$ cat src/rtl/counter_scheduler.sv
// Round-robin scheduler sharing one down-counting timer between two requesters.
// Loads the winner's run length, counts it down to zero, then pulses done to that requester.
module counter_scheduler #(
  parameter int WIDTH = 4
) (
  input  logic             clk,
  input  logic             reset,
  input  logic [1:0]       req,
  input  logic [WIDTH-1:0] len0,
  input  logic [WIDTH-1:0] len1,
  input  logic             hold,
  output logic [1:0]       gnt,
  output logic             busy,
  output logic [1:0]       done,
  output logic [WIDTH-1:0] result
);

  typedef enum logic [1:0] {
    IDLE = 2'd0,
    RUN  = 2'd1,
    DONE = 2'd2
  } state_t;

  state_t           state_reg, state_next;
  logic             ptr_reg, ptr_next;
  logic             win_reg, win_next;
  logic [1:0]       gnt_reg, gnt_next;
  logic [1:0]       done_reg, done_next;
  logic             busy_reg, busy_next;
  logic [WIDTH-1:0] result_reg, result_next;

  logic             pick;
  logic [1:0]       pick_onehot;
  logic [1:0]       win_onehot;

  // On a tie the requester that was not served last wins.
  always_comb begin
    case (req)
      2'b01:   pick = 1'b0;
      2'b10:   pick = 1'b1;
      default: pick = ~ptr_reg;
    endcase
  end

  genvar gi;
  generate
    for (gi = 0; gi < 2; gi++) begin : g_onehot
      assign pick_onehot[gi] = (pick == 1'(gi));
      assign win_onehot[gi]  = (win_reg == 1'(gi));
    end
  endgenerate

  always_comb begin
    state_next  = state_reg;
    ptr_next    = ptr_reg;
    win_next    = win_reg;
    gnt_next    = gnt_reg;
    done_next   = 2'b00;
    busy_next   = busy_reg;
    result_next = result_reg;

    case (state_reg)
      IDLE: begin
        if (req != 2'b00) begin
          state_next  = RUN;
          win_next    = pick;
          gnt_next    = pick_onehot;
          busy_next   = 1'b1;
          result_next = pick ? len1 : len0;
        end
      end

      RUN: begin
        // A dropped request cancels the run before hold or count are considered.
        if (!req[win_reg]) begin
          state_next = IDLE;
          gnt_next   = 2'b00;
          busy_next  = 1'b0;
          ptr_next   = win_reg;
        end else if (hold) begin
          result_next = result_reg;
        end else if (result_reg != '0) begin
          result_next = result_reg - WIDTH'(1);
        end else begin
          state_next = DONE;
          gnt_next   = 2'b00;
          done_next  = win_onehot;
          ptr_next   = win_reg;
        end
      end

      DONE: begin
        state_next = IDLE;
        busy_next  = 1'b0;
      end

      default: begin
        state_next = IDLE;
        gnt_next   = 2'b00;
        busy_next  = 1'b0;
      end
    endcase
  end

  always_ff @(posedge clk) begin
    if (!reset) begin
      state_reg  <= IDLE;
      ptr_reg    <= 1'b1;
      win_reg    <= 1'b0;
      gnt_reg    <= 2'b00;
      done_reg   <= 2'b00;
      busy_reg   <= 1'b0;
      result_reg <= '0;
    end else begin
      state_reg  <= state_next;
      ptr_reg    <= ptr_next;
      win_reg    <= win_next;
      gnt_reg    <= gnt_next;
      done_reg   <= done_next;
      busy_reg   <= busy_next;
      result_reg <= result_next;
    end
  end

  assign gnt    = gnt_reg;
  assign done   = done_reg;
  assign busy   = busy_reg;
  assign result = result_reg;

endmodule

$ cat config.mk
export PLATFORM = ihp-sg13g2
export DESIGN_NAME = counter_scheduler
export DESIGN_NICKNAME = d
export VERILOG_FILES = /design/src/rtl/counter_scheduler.sv
export SDC_FILE = /design/constraint.sdc
export NUM_CORES = 1
export LEC_CHECK = 0
export ABC_AREA = 1
export CAP_MARGIN = 10
export CORE_MARGIN = 20
export CORE_UTILIZATION = 24
export DETAILED_ROUTE_END_ITERATION = 8
export DONT_BUFFER_PORTS = 1
export PLACE_DENSITY = 0.34
export SLEW_MARGIN = 20
export SYNTH_ARGS = -nofsm -noshare
export SYNTH_HDL_FRONTEND = slang
export SYNTH_SLANG_ARGS = --single-unit
$ cat constraint.sdc
create_clock -name clk -period 1.75 [get_ports clk]
set_input_delay 0.175 -clock clk [delete_from_list [all_inputs] [get_ports clk]]
set_output_delay 0.175 -clock clk [all_outputs]
set_load 0.05 [all_outputs]
==> results of run 1 <==
worst max-delay path, cell delays in order (launching register included):
cell and delay, ps:
dfrbpq_1 330, nor2_2 140, nand4_1 220, nor3_1 200
and2_1 130
cell families (layout without fill, tap and decap cells):
| group | Yosys count | in the layout |
|---|---|---|
| AND/OR/NAND/NOR | 70 | 70 |
| buffers and inverters | 22 | 26 |
| flip-flops | 13 | 13 |
| AO/OA/AOI/OAI | 11 | 11 |
| other | 1 | 13 |
final cells by class:
type / count / area [sq um] / area share, %
tie: 13 / 94.3 / 5.98
inverter: 22 / 122 / 7.70
clock buffer: 3 / 43.5 / 2.76
clock inverter: 1 / 5.44 / 0.345
sequential: 13 / 637 / 40.3
multi-input combinational: 81 / 677 / 42.9
worst max-delay path by stage:
stage,from,endpoint,slack (ps),cells past startpoint
2_1_floorplan,result[0]$_SDFFE_PN0P_,result[0]$_SDFFE_PN0P_,770,7
3_3_place_gp,result[1]$_SDFFE_PN0P_,done[0]$_SDFF_PP0_,600,4
3_5_place_dp,result[1]$_SDFFE_PN0P_,done[0]$_SDFF_PP0_,580,4
4_1_cts,result[1]$_SDFFE_PN0P_,done[0]$_SDFF_PP0_,580,4
5_1_grt,result[1]$_SDFFE_PN0P_,done[1]$_SDFF_PP0_,470,4
6_report,result[1]$_SDFFE_PN0P_,done[0]$_SDFF_PP0_,620,4
synth_stat cells:
cell / number
nand2_1: 33
nor3_1: 1
a21oi_2: 1
a21oi_1: 5
tiehi: 1
and2_1: 3
inv_1: 21
nand4_1: 1
dfrbpq_1: 13
a21o_1: 1
nand2b_2: 1
nand3_1: 17
nor2_2: 2
o21ai_1: 4
nand2b_1: 1
nor2_1: 10
inv_2: 1
nor2b_1: 1
metal layers:
metal   share of wire [%]  track usage [%]  vias to the layer above
Metal5                  0                0                        -
Metal4               0.93                0                        0
Metal3                 47             5.34                        4
Metal2                 52             7.71                      310
Metal1                  -                -                      393
power breakdown:
group	total, mW	switching, mW	internal, mW
logic	0.110	0.0723	0.0377
registers	0.481	0.0487	0.432
clock network	0.129	0.0638	0.0650
placed cells by master (no fill, tap or decap):
cell,n
a21o_1,1
tiehi,13
dfrbpq_1,13
a21oi_2,1
nor2b_1,1
inv_2,1
and2_1,3
buf_4,3
nor2_1,10
nand3_1,17
nor3_1,1
inv_1,22
o21ai_1,4
nand2b_2,1
nor2_2,2
nand2_1,33
nand2b_1,1
nand4_1,1
a21oi_1,5
==> reports/metrics.cfg, run 1 <==
[outcome]
outcome = complete, no violations

[cts]
ctsHoldBuffers = 0
numCtsBuffers = 3
cts_setup_buffers = 0
cts_sinks = 13
clockRootBuffer = buf_4
cts.clk_slew.worst_paths_ps = 50
h-tree-depth = 1
insertion_delay_ps = 170
cts_resized = 0
cts_tree = built
cts_buffer_depth = 2

[routing]
metal4_length_microns = 28
firstDrtPassIters = 3
route.metal3.wl_microns = 1400
drt_iter0_drc = 40
vias = 707
wire_per_inst_microns = 22.5
via_per_inst = 5.32
wl_microns = 3000
final_antenna_net_count = 0
drc_errors = 0
wl_metal2_microns = 1560

[sta]
finalSetupViolCount = 0
setup_ws_ps = 624
clock-skew-final_ps = 2.41
holdWs_ps = 84.4
slew_headroom_pct = 88.1
post-route-period-util_pct = 64.3
tns_ps = 0
rsz0062_at_grt = no
tightest_slew_ps = 299
fmax_mhz = 888
drv_fanout = 0
slew_viol_final = 0
hold_viol_final = 0
min_period_ps = 1130

[power_and_ir_drop]
total_power_mw = 0.720
power.leakage_nw = 249
power_density_nw_per_um2 = 456
irDropWorstVdd_mv = 3.83

[worst_setup_path]
end_kind = flop
critPathKind = reg -> reg
arrival_ps = 1190
r2r-start = result[1]$_SDFFE_PN0P_
reg2reg_to = done[0]$_SDFF_PP0_
critPathLaunchType = flop
cp_data_required_time_ps = 1810
r2r_slack_ps = 620
critPathMaxFanout = 5
reg2regPathDepth = 4

[floorplan]
nWellTaps = 0
initial_core_util_pct = 26.0
rows = 19
io_pins = 22
die_y_microns = 118
dieArea_sq_um = 13800
die_w_microns = 118
core_area_sq_um = 5550

[logic_synthesis]
post-synth-top-area-cell = dfrbpq_1
synthTopCellsByArea = dfrbpq_1 (44%), nand2_1 (17%), nand3_1 (11%)
syn_inst = 117
synth_comb_area_leader = simple AND/OR/NAND/NOR gates
yosysUniqueCellTypes = 18
synth_xor_area_share_pct = 0
seq_area_frac_synth_pct = 44.2
syn-cell-area_sq_um = 1440
synth_top_area_share_pct = 44.2
synth_warnings = 1
yosys.area_share.simple_pct = 39.4
synth_compound_gate_area_share_pct = 7.55
synth.ff_latch_count = 13
avgSynthCellArea_sq_um = 12.3
synthMuxAreaShare_pct = 0

[finish]
final_cells = 133
largest_reg_flops = 4
fillers = 401
syn2layout_area_growth_pct = 9.43
layout.nets = 147
antenna_cells = 0
final_area_sq_um = 1580
layout-drive-gt1-share_pct = 6.02
finish.utilization_pct = 28.4

[min_path]
worstHoldStart = reset
whs_path_depth = 2
worstHoldEndpoint = result[1]$_SDFFE_PN0P_
min-delay-path-class = in -> reg

[global_routing]
grt_overflow = 0
grt_start_max_net_pins = 8
antenna_found_initial = 0
track_usage_pct = 3.19
grt_pass1_wl_microns = 4690
grt_pass1_vias = 729

[placement]
place_congestion = 0.503
portBuffers = 0
hpwl_microns = 2510
place_ws_ps = 582
dp_cells = 129
place_area_sq_um = 1530

[run]
max_cap_violations = 0

Power figures use the tool's default switching activity.
==> inputs of run 2 (changes only) <==
--- a/config.mk
+++ b/config.mk
@@ -11,7 +11,7 @@
 export CORE_UTILIZATION = 24
 export DETAILED_ROUTE_END_ITERATION = 8
 export DONT_BUFFER_PORTS = 1
-export PLACE_DENSITY = 0.34
+export PLACE_DENSITY = 0.36
 export SLEW_MARGIN = 20
 export SYNTH_ARGS = -nofsm -noshare
 export SYNTH_HDL_FRONTEND = slang
==> constraint.sdc (replaced) <==
create_clock -name clk -period 0.91 [get_ports clk]
set_input_delay 0.091 -clock clk [delete_from_list [all_inputs] [get_ports clk]]
set_output_delay 0.091 -clock clk [all_outputs]
set_load 0.05 [all_outputs]
==> run 2 against run 1 <==
Net effect: the run now ends with setup timing unresolved; critical path type unchanged; global-route usage increased by 0.32 points; die area unchanged; largest cell class unchanged; flip-flop and latch count did not move; non-clock buffer count grew 34.
==> reports/metrics.cfg, run 2 (synthesized netlist as in run 1, its figures left out) <==
[outcome]
outcome = complete, but fails checks
violations = setup timing

[cts]
insertion_delay_ps = 180  ; about the same
cts_tree = built
cts.clk_slew.worst_paths_ps = 50  ; about the same
clockRootBuffer = buf_4
cts_sinks = 13  ; unchanged
cts_buffer_depth = 2  ; unchanged
numCtsBuffers = 3  ; unchanged
h-tree-depth = 1  ; unchanged
ctsHoldBuffers = 0  ; unchanged

[worst_setup_path]
end_kind = flop
critPathMaxFanout = 7  ; +2
critPathLaunchType = flop
arrival_ps = 1000  ; -190 ps
critPathKind = reg -> reg
cp_data_required_time_ps = 960  ; -850 ps

[floorplan]
die_y_microns = 118  ; unchanged
dieArea_sq_um = 13800  ; unchanged
nWellTaps = 0  ; unchanged
initial_core_util_pct = 26.0  ; unchanged
die_w_microns = 118  ; unchanged
core_area_sq_um = 5550  ; unchanged
rows = 19  ; unchanged
io_pins = 22  ; unchanged

[routing]
via_per_inst = 4.92  ; -7.4%
drc_errors = 0  ; unchanged
firstDrtPassIters = 2  ; -1
wl_microns = 3300  ; +10%
vias = 822  ; +16%
drt_iter0_drc = 31  ; -23%
final_antenna_net_count = 0  ; unchanged
wire_per_inst_microns = 19.7  ; -12%

[global_routing]
grt_overflow = 0  ; unchanged
grt_start_max_net_pins = 8  ; unchanged
antenna_found_initial = 0  ; unchanged
grt_pass1_wl_microns = 5510  ; +17%
track_usage_pct = 3.51  ; +0.32 points
grt_pass1_vias = 899  ; +23%

[finish]
finish.utilization_pct = 35.3  ; +6.9 points
final_cell_mix = buf_1 (26), nand2_1 (24), inv_1 (19)
layout-drive-gt1-share_pct = 26.9  ; +21 points
layout.nets = 181  ; +23%
syn2layout_area_growth_pct = 35.8
largest_reg_flops = 4  ; unchanged
final_cells = 167  ; +26%
antenna_cells = 0  ; unchanged
fillers = 391  ; -2.5%
final_common_cell = buf_1

[power_and_ir_drop]
p_sw_mw = 0.409  ; +120%
total_power_mw = 1.52  ; +110%
clkPwrFrac_pct = 16.9  ; -1.0 points
p_comb_share_pct = 26.6  ; +11 points
switching_share_pct = 26.9  ; +1.3 points
power_density_nw_per_um2 = 776  ; +70%
seqPwrFrac_pct = 56.5  ; -10 points
irDropWorstVdd_mv = 9.80  ; +160%
p_int_mw = 1.11  ; +110%
power.leakage_nw = 229  ; -8.1%

[placement]
portBuffers = 0  ; unchanged
place_congestion = 0.517  ; +2.7%
dp_cells = 155  ; +20%
hpwl_microns = 2710  ; +7.9%

[sta]
post-route-period-util_pct = 104  ; +39 points
fmax_mhz = 1060  ; +20%
min_period_ps = 942  ; -184 ps
rsz0062_at_grt = yes
drv_fanout = 0  ; unchanged
setup_ws_ps = -32.2  ; -656 ps
hold_viol_final = 0  ; unchanged
slew_viol_final = 0  ; unchanged
finalSetupViolCount = 9  ; +9
tightest_slew_ps = 245  ; -54.5 ps
slew_headroom_pct = 90.2  ; +2.2 points
clock-skew-final_ps = 4.91  ; +2.49 ps

[min_path]
min-delay-path-class = in -> reg

[run]
max_cap_violations = 0  ; unchanged

## run 2: final timing paths
path | to | cells past startpoint | slack, ps | from
hold reg to reg | gnt[1]$_SDFFE_PN0P_ | 2 | 310 | gnt[1]$_SDFFE_PN0P_
setup / recovery | result[1]$_SDFFE_PN0P_ | 7 | -30 | state_reg[1]$_SDFFE_PN0P_
hold / removal | ptr_reg$_SDFFE_PN1P_ | 1 | 2 | reset
setup reg to reg | result[1]$_SDFFE_PN0P_ | 7 | -30 | state_reg[1]$_SDFFE_PN0P_
## run 2: metrics by stage
| stage | cell area (sq um) | hold slack [ps] | TNS (ps) | worst slack [ps] |
|---|---|---|---|---|
| floorplan | 1540 | 177 | 0 | 23.2 |
| global placement | 1730 | 190 | -8.49 | -8.49 |
| detailed placement | 1730 | 191 | -81.3 | -22.1 |
| CTS | 1830 | 1.86 | -83.0 | -23.8 |
| global route | 1960 | 2.78 | -778 | -105 |
| finish | 1960 | 1.85 | -131 | -32.2 |
## run 2: cell type report
cell class,instances,area (sq um),share of cell area (%)
multi-input cells,81,757,38.6
flip-flops and latches,13,648,33.1
repair buffers,34,281,14.4
inverters,22,131,6.67
tie cells,13,94.3,4.81
clock buffers,3,43.5,2.22
clock inverters,1,5.44,0.278
## run 2: worst max-delay path, stage by stage (launching register included)
cell      delay [ps]
dfrbpq_2         200
buf_1             70
nor2_2            70
nor2b_1          120
inv_1            130
nand3_1           80
nand2_1           80
nor2_2            70
## run 2: layer usage
layer,part of all wire [%],vias to the layer above,routed length (microns),track usage [%]
Metal5,0,-,0,0
Metal4,0.42,0,14,0
Metal3,44,2,1460,5.67
Metal2,55,358,1830,8.77
Metal1,-,462,-,-
## run 2: power groups by stage
stage / clock (mW) / sequential, mW / combinational, mW
after CTS: 0.270 / 0.856 / 0.362
after global routing: 0.293 / 0.861 / 0.453
after global placement: 0 / 0.866 / 0.345
after detailed placement: 0 / 0.867 / 0.343
final: 0.256 / 0.859 / 0.404
after floorplan: 0 / 0.933 / 0.166
## run 2: timing repair
action / CTS / global route
setup buffers: 3 / 5
setup endpoints to repair: 6 / 10
pin swaps: 6 / 8
resized for setup: 7 / 25
==> inputs of run 3 (changes only) <==
--- a/config.mk
+++ b/config.mk
@@ -7,6 +7,7 @@
 export LEC_CHECK = 0
 export ABC_AREA = 1
 export CAP_MARGIN = 10
+export CORE_ASPECT_RATIO = 1.2
 export CORE_MARGIN = 20
 export CORE_UTILIZATION = 24
 export DETAILED_ROUTE_END_ITERATION = 8
==> run 3 against run 2 <==
Net effect: via count is 3.2% lower; largest cell class unchanged; register-to-register slack better by 40 ps; critical endpoint is now result[2]$_SDFFE_PN0P_; the run now ends clean; highest routed layer unchanged; design area is 1.1% lower; maximum frequency is 4.5% higher; sequential power is 0.6% higher; clock power is 4% lower; non-clock buffer count is 3 higher; count of clock-buffer cells in the layout stayed put; critical path type unchanged; die area is 0.19% higher; core utilization is 0.71 points lower.
==> reports/metrics.cfg, run 3 (synthesized netlist as in run 1, its figures left out) <==
[finish]
syn2layout_area_growth_pct = 34.3
fillers = 412  ; +5.4%
layout-drive-gt1-share_pct = 17.6  ; -9.3 points
largest_reg_flops = 4  ; unchanged
final_common_cell = nand2_1
layout.nets = 184  ; +1.7%
final_area_sq_um = 1940  ; -1.1%
final_cell_mix = nand2_1 (29), buf_1 (28), inv_1 (20)
antenna_cells = 0  ; unchanged
finish.utilization_pct = 34.6  ; -0.71 points

[floorplan]
initial_core_util_pct = 25.8  ; -0.24 points
io_pins = 22  ; unchanged
core_area_sq_um = 5600  ; +0.92%
die_w_microns = 111  ; -5.7%
dieArea_sq_um = 13800  ; +0.19%
die_y_microns = 125  ; +6.3%
nWellTaps = 0  ; unchanged
rows = 21  ; +2

[worst_setup_path]
arrival_ps = 960  ; -40 ps
critPathLaunchType = flop
critPathKind = reg -> reg
crit_path_max_incr_delay_ps = 190  ; about the same
critPathMaxFanout = 4  ; -3
cp_data_required_time_ps = 970  ; about the same
cp_slowest_cell = dfrbpq_2
cpMostUsedCell = nor2_1
end_kind = flop
crit_chain = buf_1 -> nor2_1 -> nor2b_2 -> buf_2 -> nor2_2 -> nor2_1 -> nor2_1

[power_and_ir_drop]
power.leakage_nw = 229  ; about the same
power_density_nw_per_um2 = 767  ; -1.1%
irDropWorstVdd_mv = 3.65  ; -63%

[cts]
h-tree-depth = 1  ; unchanged
cts_tree = built
cts_sinks = 13  ; unchanged
clockRootBuffer = buf_4
insertion_delay_ps = 170  ; about the same
cts_buffer_depth = 2  ; unchanged
numCtsBuffers = 3  ; unchanged
cts.clk_slew.worst_paths_ps = 50  ; about the same

[global_routing]
grt_start_max_net_pins = 8  ; unchanged
grt_overflow = 0  ; unchanged
grt_pass1_wl_microns = 5190  ; -5.8%
track_usage_pct = 3.44  ; -0.070 points
grt_pass1_vias = 838  ; -6.8%
antenna_found_initial = 0  ; unchanged

[sta]
tightest_slew_ps = 239  ; -5.76 ps
drv_fanout = 0  ; unchanged
hold_viol_final = 0  ; unchanged
slew_headroom_pct = 90.5  ; +0.23 points
post-route-period-util_pct = 99.1  ; -4.5 points
fmax_mhz = 1110  ; +4.5%
slew_viol_final = 0  ; unchanged
rsz0062_at_grt = yes
min_period_ps = 902  ; -40.6 ps
holdWs_ps = 5.55  ; +3.69 ps
setup_ws_ps = 8.38  ; +40.6 ps
finalSetupViolCount = 0  ; -9
clock-skew-final_ps = 2.64  ; -2.27 ps

[min_path]
min-delay-path-class = in -> reg

[routing]
wire_per_inst_microns = 19.4  ; -1.8%
vias = 796  ; -3.2%
via_per_inst = 4.68  ; -4.9%
wl_microns = 3300  ; about the same
drt_iter0_drc = 20  ; -35%
drc_errors = 0  ; unchanged
final_antenna_net_count = 0  ; unchanged
firstDrtPassIters = 3  ; +1

[outcome]
outcome = complete, no violations

[placement]
hpwl_microns = 2650  ; -2.0%
place_congestion = 0.506  ; -2.1%
portBuffers = 0  ; unchanged
place_ws_ps = -72.6  ; -50.5 ps
place_area_sq_um = 1700  ; -1.9%

[run]
max_cap_violations = 0  ; unchanged

-- run 3: cell types whose count changed in the layout (fill, tap and decap cells not counted), moves of 2 or more --
cell and change:
dlygate4sd3_1 +3, nand2_1 +5, a21oi_2 -2, nand2_2 -5, dfrbpq_2 +2, a21oi_1 +2
buf_1 +2, nor2_2 -8, nor2_1 +8, dfrbpq_1 -2
-- run 3: cell type report --
class	instances	area, sq um	share of cell area [%]
Sequential cell	13	651	33.6
Clock inverter	1	5.44	0.281
Tie cell	13	94.3	4.87
Clock buffer	3	43.5	2.25
Timing Repair Buffer	37	312	16.1
Multi-Input combinational cell	81	702	36.2
Inverter	22	129	6.65
-- run 3: final timing paths --
path,from,endpoint,cells after the start,slack (ps)
max,state_reg[1]$_SDFFE_PN0P_,result[2]$_SDFFE_PN0P_,7,8
min,reset,result[2]$_SDFFE_PN0P_,2,6
max reg2reg,state_reg[1]$_SDFFE_PN0P_,result[2]$_SDFFE_PN0P_,7,8
min reg2reg,gnt[0]$_SDFFE_PN0P_,gnt[0]$_SDFFE_PN0P_,2,310
-- run 3: power breakdown --
group / internal [mW] / switching (mW) / total [mW]
combinational: 0.138 / 0.238 / 0.376
sequential: 0.841 / 0.0228 / 0.864
clock: 0.125 / 0.122 / 0.247
-- run 3: critical path, delay by kind of cell (launching register included) --
| family | cells | cell delay (ps) |
|---|---|---|
| flops | 1 | 190 |
| simple gates | 5 | 430 |
| buf+inv | 2 | 180 |
-- run 3: repair_timing --
item / 4_1_cts / 5_1_grt
resized for setup: 5 / 11
endpoints found under the hold margin: 2 / 1
pin swaps: 0 / 6
setup buffers: 2 / 10
hold buffers: 2 / 1
endpoints found under the setup margin: 9 / 9
-- run 3: through the flow --
stage          setup TNS (ps)  power (mW)  cells
2_1_floorplan               0        1.10    129
3_5_place_dp             -201        1.20    151
3_3_place_gp             -206        1.21    151
4_1_cts                -0.697        1.48    159
5_1_grt                  -315        1.57    170
6_report                    0        1.49    170
-- run 3: metal layers --
metal	vias up	wire length, microns	GRT usage [%]
Metal5	-	0	0
Metal4	0	23	0
Metal3	4	1280	4.96
Metal2	323	1990	9.39
Metal1	469	-	-
